===== src/rtl/counter_updown_mod_if.sv =====
// Control/status bundle for counter_updown_mod.
// The master drives count controls; the slave (the counter) returns count and flags.
interface counter_updown_mod_if #(
   parameter int unsigned WIDTH = 8
);
   logic             en;
   logic             up_dn;
   logic             load;
   logic [WIDTH-1:0] d;
   logic             clr_ovf;
   logic [WIDTH-1:0] q;
   logic             tc;
   logic             wrap;
   logic             ovf;

   modport master (
      output en, up_dn, load, d, clr_ovf,
      input  q, tc, wrap, ovf
   );

   modport slave (
      input  en, up_dn, load, d, clr_ovf,
      output q, tc, wrap, ovf
   );
endinterface


===== src/rtl/counter_updown_mod.sv =====
// Up/down modulo counter with clamped parallel load, terminal-count decode,
// one-cycle wrap pulse and sticky overflow flag.
module counter_updown_mod #(
   parameter int unsigned WIDTH    = 8,
   parameter int unsigned MOD_MAX  = (1 << WIDTH) - 1,
   parameter bit          SATURATE = 1'b0
) (
   input logic                  i_clk,
   input logic                  i_rst,
   counter_updown_mod_if.slave  bus
);
   localparam logic [WIDTH-1:0] LP_MAX   = MOD_MAX[WIDTH-1:0];
   // One bit wider so the clamp compare stays meaningful when MOD_MAX is all ones.
   localparam logic [WIDTH:0]   LP_MAX_X = {1'b0, LP_MAX};

   logic [WIDTH-1:0] r_q;
   logic             r_wrap;
   logic             r_ovf;

   logic             w_at_max;
   logic             w_at_zero;
   logic             w_tc;
   logic             w_bnd;
   logic [WIDTH-1:0] w_d_clamped;
   logic [WIDTH-1:0] w_q_nxt;

   assign w_at_max    = (r_q == LP_MAX);
   assign w_at_zero   = (r_q == '0);
   assign w_tc        = bus.up_dn ? w_at_max : w_at_zero;
   assign w_bnd       = bus.en & w_tc & ~bus.load;
   assign w_d_clamped = ({1'b0, bus.d} > LP_MAX_X) ? LP_MAX : bus.d;

   always_comb begin
      w_q_nxt = r_q;
      if (bus.load) begin
         w_q_nxt = w_d_clamped;
      end else if (bus.en) begin
         if (bus.up_dn) begin
            if (w_at_max) w_q_nxt = SATURATE ? LP_MAX : '0;
            else          w_q_nxt = r_q + WIDTH'(1);
         end else begin
            if (w_at_zero) w_q_nxt = SATURATE ? '0 : LP_MAX;
            else           w_q_nxt = r_q - WIDTH'(1);
         end
      end
   end

   always_ff @(posedge i_clk) begin
      if (i_rst) begin
         r_q    <= '0;
         r_wrap <= 1'b0;
         r_ovf  <= 1'b0;
      end else begin
         r_q    <= w_q_nxt;
         r_wrap <= w_bnd;
         // A boundary event on the same edge as a clear keeps the flag set.
         if (w_bnd)            r_ovf <= 1'b1;
         else if (bus.clr_ovf) r_ovf <= 1'b0;
      end
   end

   assign bus.q    = r_q;
   assign bus.tc   = w_tc;
   assign bus.wrap = r_wrap;
   assign bus.ovf  = r_ovf;
endmodule


===== src/flat_wrapper.sv =====
// flat-port wrapper written by rule: the top's interface ports become plain ports
module counter_updown_mod_flat 
#(
   parameter int unsigned WIDTH    = 8,
   parameter int unsigned MOD_MAX  = (1 << WIDTH) - 1,
   parameter bit          SATURATE = 1'b0
)
  (i_clk, i_rst, bus_en, bus_up_dn, bus_load, bus_d, bus_clr_ovf, bus_q, bus_tc, bus_wrap, bus_ovf);
  counter_updown_mod_if #(.WIDTH(WIDTH)) bus_i ();
  input logic i_clk;
  input logic i_rst;
  input wire logic [$bits(bus_i.en)-1:0] bus_en;
  input wire logic [$bits(bus_i.up_dn)-1:0] bus_up_dn;
  input wire logic [$bits(bus_i.load)-1:0] bus_load;
  input wire logic [$bits(bus_i.d)-1:0] bus_d;
  input wire logic [$bits(bus_i.clr_ovf)-1:0] bus_clr_ovf;
  output wire logic [$bits(bus_i.q)-1:0] bus_q;
  output wire logic [$bits(bus_i.tc)-1:0] bus_tc;
  output wire logic [$bits(bus_i.wrap)-1:0] bus_wrap;
  output wire logic [$bits(bus_i.ovf)-1:0] bus_ovf;
  assign bus_i.en = bus_en;
  assign bus_i.up_dn = bus_up_dn;
  assign bus_i.load = bus_load;
  assign bus_i.d = bus_d;
  assign bus_i.clr_ovf = bus_clr_ovf;
  assign bus_q = bus_i.q;
  assign bus_tc = bus_i.tc;
  assign bus_wrap = bus_i.wrap;
  assign bus_ovf = bus_i.ovf;
  counter_updown_mod #(.WIDTH(WIDTH), .MOD_MAX(MOD_MAX), .SATURATE(SATURATE)) u_core (.i_clk(i_clk), .i_rst(i_rst), .bus(bus_i));
endmodule

===== config.mk =====
export PLATFORM = asap7
export DESIGN_NAME = counter_updown_mod_flat
export DESIGN_NICKNAME = d
export VERILOG_FILES = /design/src/rtl/counter_updown_mod_if.sv /design/src/rtl/counter_updown_mod.sv /design/src/flat_wrapper.sv
export SDC_FILE = /design/constraint.sdc
export NUM_CORES = 1
export LEC_CHECK = 0
export ABC_AREA = 1
export BUFFER_PORTS_ARGS = -buffer_cell BUFx2_ASAP7_75t_R
export CORE_UTILIZATION = 40
export CORNER = BC
export CTS_CLUSTER_SIZE = 14
export DETAILED_ROUTE_END_ITERATION = 10
export PLACE_DENSITY = 0.73
export SYNTH_ARGS = -nofsm -noshare
export SYNTH_HDL_FRONTEND = slang
export SYNTH_SLANG_ARGS = --single-unit

===== constraint.sdc =====
# times in ps, capacitances in fF
create_clock -name i_clk -period 190 [get_ports i_clk]
set_input_delay 38 -clock i_clk [delete_from_list [all_inputs] [get_ports i_clk]]
set_output_delay 38 -clock i_clk [all_outputs]
set_load 1 [all_outputs]

# --- Word level (Yosys, flattened, before mapping) ---
# Index checks and enable logic that the tools add are counted.
word_totals:
  regBits: 10
  input_bits: 14
  out_inout_bits: 11
  wordCells: 20
classes:
  addsub: 2
  eq_ne: 1
  n_mux: 8
  n_bitwise: 3
  reduce_logical: 3
op_table:
  columns: ["op", "n"]
  rows:
  - ["$mux 8", 5]
  - ["$add 8x1->8 const B", 1]
  - ["$eq 8x8->1 const B", 1]
  - ["$logic_not 8->1", 1]
  - ["$sub 8x1->8 const B", 1]
  - ["$reduce_bool 2->1", 2]
  - ["$mux 1", 3]
  - ["$and 1x1->1", 2]
  - ["$not 1->1", 1]

# --- Depth between registers and ports, before layout ---
depth:
  ltp_word: 5
  depth_mapped: 9
  mapped_depth_nobuf: 8

# --- Least setup slack after synthesis ---
# Ideal clock, no wire load.
synth_timing:
  path_kind: "reg-to-output"
  startpoint: "register u_core.r_q[0], in the netlist u_core.bus.q[0]"
  endpoint: "output port bus_tc"
  arrival_ps: 131.8
  required_ps: 152.0
  slack_ps: 20.2
  stages_incl_launch_ff: 6
  path_buffers: 0
  path_cell_list: "DFFHQNx1 -> NOR2x2 -> NAND2x2 -> INVx1 -> AND4x1 -> OR2x2"
synth_via:
  elab_chain_cells: 2
  elab_cells_between_ends: 3
  cone_classes: "eq/ne: 1; mux: 1; reduce/logical: 1"
synth_rtl:
  columns: ["element", "line_no", "source"]
  rows:
  - ["from (decl)", "counter_updown_mod.sv:16", "logic [WIDTH-1:0] r_q;"]
  - ["from (signal assigned)", "counter_updown_mod.sv:54", "r_q <= w_q_nxt;"]
  - ["$eq 8x8->1 / $logic_not 8->1 (equally long branches)", "counter_updown_mod.sv:27, counter_updown_mod.sv:28", null]
  - ["$mux 1 *", "counter_updown_mod.sv:29", "assign w_tc = bus.up_dn ? w_at_max : w_at_zero;"]
  - ["to (decl)", "flat_wrapper.sv:18", "output wire logic [$bits(bus_i.tc)-1:0] bus_tc;"]
# Mark *: on every way between the ends. The rest lies on a longest branch, timed or not.

# --- Worst setup path in the final report ---
# Same ends and word-level chain as after synthesis.

==> impl_metrics.env <==
export IMPL_outcome="finished, violations left"
export IMPL_violations="negative setup slack"
export IMPL_dp_slack_ps=11.2
export IMPL_synth_compound_area_share_pct=30.9
export IMPL_first_iter_violations=17
export IMPL_grt_util_all_layers_pct=5.69
export IMPL_syn_nets=138
export IMPL_p_leak_uw=0.0121
export IMPL_cp_required_ps=152
export IMPL_critPathMaxFanout=4
export IMPL_cts_buffers_inserted=3
export IMPL_synth_comb_area_leader="simple AND/OR/NAND/NOR gates"
export IMPL_hold_viol=0
export IMPL_port_buffers=24
export IMPL_maxSlewHeadroom_pct=87.7
export IMPL_cts_root_buf="BUFx2"
export IMPL_hpwl_um=249
export IMPL_diodes=0
export IMPL_synthCells=124
export IMPL_seq_area_frac_synth_pct=19.5
export IMPL_synth_top_area_share_pct=19.5
export IMPL_cts_sink_count=10
export IMPL_slowest_delay_ps=52
export IMPL_p_total_uw=271
export IMPL_synth_area_leaders="DFFHQNx1 20%, AOI21x1 10%, NAND2x2 8.8%, OAI21x1 8.6%, NOR2x1 7.0%"
export IMPL_timing_final_crit_share_pct=105
export IMPL_worstPathArrival_ps=162
export IMPL_final_min_clock_period_ps=200
export IMPL_cts_htree_levels=1
export IMPL_ys_ff_latch=10
export IMPL_worst_path_buf_inv=1
export IMPL_grt_overflow=0
export IMPL_synth_async_reset_ratio_pct=0
export IMPL_pin_count=25
export IMPL_dr_total_vias=1183
export IMPL_setup_viol=1
export IMPL_synth_xor_area_share_pct=3.41
export IMPL_routedWlPerCell_um=1.36
export IMPL_final_layout_size_suffix_gt1_share_pct=52.4
export IMPL_synthFlopType="DFFHQNx1"
export IMPL_cts_hold_buf=0
export IMPL_grt_pass1_vias=1189
export IMPL_cts_buffer_depth=2
export IMPL_end_kind="output pin"
export IMPL_worstSetupPathType="reg -> out"
export IMPL_worst_slack_ps=-10.4
export IMPL_crit_chain="NAND2x2 -> NOR2x2 -> AND3x1 -> OR2x2 -> BUFx3"
export IMPL_tightest_slew_ps=39.4
export IMPL_netlist_area_um2=14.9
export IMPL_drc=0
export IMPL_synth_simple_area_share_pct=33.1
export IMPL_yosysMostFrequentCell="AOI21x1"
export IMPL_chipHeight_um=8.11
export IMPL_synth_common_cells="13 x AOI21x1, 12 x NOR2x1, 11 x OAI21x1, 10 x DFFHQNx1"
export IMPL_rsz0062_at_grt="true"
export IMPL_max_cap_viol_count=0
export IMPL_slew_viol_final=0
export IMPL_powerDensity_nw_per_um2=14100
export IMPL_finClkSkew_ps=1.69
export IMPL_critPathTopFamily="simple AND/OR/NAND/NOR gates"
export IMPL_ys_types=25
export IMPL_postSynthAreaPerCell_um2=0.121
export IMPL_wl_um=282
export IMPL_rows=22
export IMPL_startpoint_type="flip-flop"
export IMPL_die_area_um2=65.8
export IMPL_antenna_left=0
export IMPL_synth_largest_area_cell="DFFHQNx1"
export IMPL_grt_max_degree=9
export IMPL_yosysWarningCount=1
export IMPL_start_util_pct=41.6
export IMPL_dr_pass1_iters=2
export IMPL_cts_tree="done"
export IMPL_viasPerCell=5.69
export IMPL_peakVddDrop_mv=4.16
export IMPL_hp_class="in -> reg"
export IMPL_grt_pass1_wl_um=493
export IMPL_max_freq_mhz=4990
export IMPL_fin_nets=179
export IMPL_die_w_um=8.11
export IMPL_clkTransAtPathRegs_ps=16
export IMPL_synthAdderAreaFrac_pct=0
export IMPL_core_area_um2=35.9
export IMPL_syn_to_final_growth_pct=28.3
export IMPL_globalplace_congestion=0.517
export IMPL_crit_slowest_cell="DFFHQNx2"
export IMPL_insertion_delay_ps=30
[registers in the layout, summed over array words and instances (netlist names)]
| register | flops |
|---|---|
| u_core.bus.q | 8 |
| u_core.bus.wrap | 1 |
| u_core.bus.ovf | 1 |
[final cells by class]
type                       instances  area (µm²)
timing repair buffer              43        3.43
clock buffer                       4       0.335
tap                               44        1.28
fill                             185        16.8
inverter                          19        1.06
multi-input combinational         88        10.1
sequential                        10        2.99
[report_power, final]
part	leakage (µW)	switching, µW	internal, µW	total (µW)
Combinational	0.0101	63.3	50.2	114
Sequential	0.00182	7.48	86.1	93.6
Clock	0.000217	30.0	33.8	63.8
Total	0.0121	101	170	271
[kinds of logic after synthesis]
| family | after synthesis |
|---|---|
| DFF | 10 |
| buffers and inverters | 26 |
| AOI/OAI and AO/OA | 39 |
| and+or+nand+nor | 46 |
| xor gates and xnor gates | 3 |
[cells in the final DEF (no fill, tap or decap), drive strengths merged]
cell type  instances
AND2               6
AND3               3
AND4               1
AO21               3
AO22               4
AOI21             13
AOI22              5
BUF               47
DFFHQN            10
INV               19
NAND2             16
NAND3              2
NOR2              16
OA21               3
OAI21             11
OR2                1
OR3                1
XOR2               3
[per-layer routing]
metal / GRT usage, % / up-vias / wire length [µm]
M1: - / 478 / -
M2: 11.8 / 618 / 102
M3: 12.0 / 69 / 144
M4: 1.75 / 18 / 21
M5: 2.10 / 0 / 14
M6: 0 / 0 / 0
M7: 0 / - / 0
[per-stage QoR]
| step | util, % | hold WS [ps] | cells | setup TNS, ps | area [µm²] |
|---|---|---|---|---|---|
| after floorplan | - | 42.0 | 124 | 0 | 14.9 |
| after global placement | 50.5 | 45.7 | 197 | 0 | 18.1 |
| after detailed placement | 50.5 | 45.6 | 197 | 0 | 18.1 |
| after CTS | 52.9 | 22.4 | 206 | -10.2 | 19.0 |
| after global routing | 53.4 | 22.2 | 208 | -15.1 | 19.2 |
| final | 53.4 | 22.4 | 208 | -10.4 | 19.2 |
[repair_timing]
item / CTS / global route
gates resized for setup: 6 / 0
endpoints found under the setup margin: 1 / 1
setup buffers: 5 / 2
[worst reg2reg max path, stage by stage (launching register included)]
cell and delay, ps:
DFFHQNx2 53, NOR2x2 14, BUFx3 15, BUFx3 11, BUFx3 15, NAND2x2 11, NOR2x1 11, NAND2x1 8
AOI21x1 11, OAI21x1 9, AOI21x1 10
[worst paths after layout]
| kind | startpoint | to | slack [ps] | cells past startpoint |
|---|---|---|---|---|
| setup / recovery | u_core.bus.q[0] | bus_tc | -10 | 5 |
| hold / removal | i_rst | u_core.bus.q[6] | 22 | 2 |
| setup reg to reg | u_core.bus.q[1] | u_core.bus.q[7] | 12 | 10 |
| hold reg to reg | u_core.bus.ovf | u_core.bus.ovf | 46 | 2 |
(Power assumes the default switching activity.)
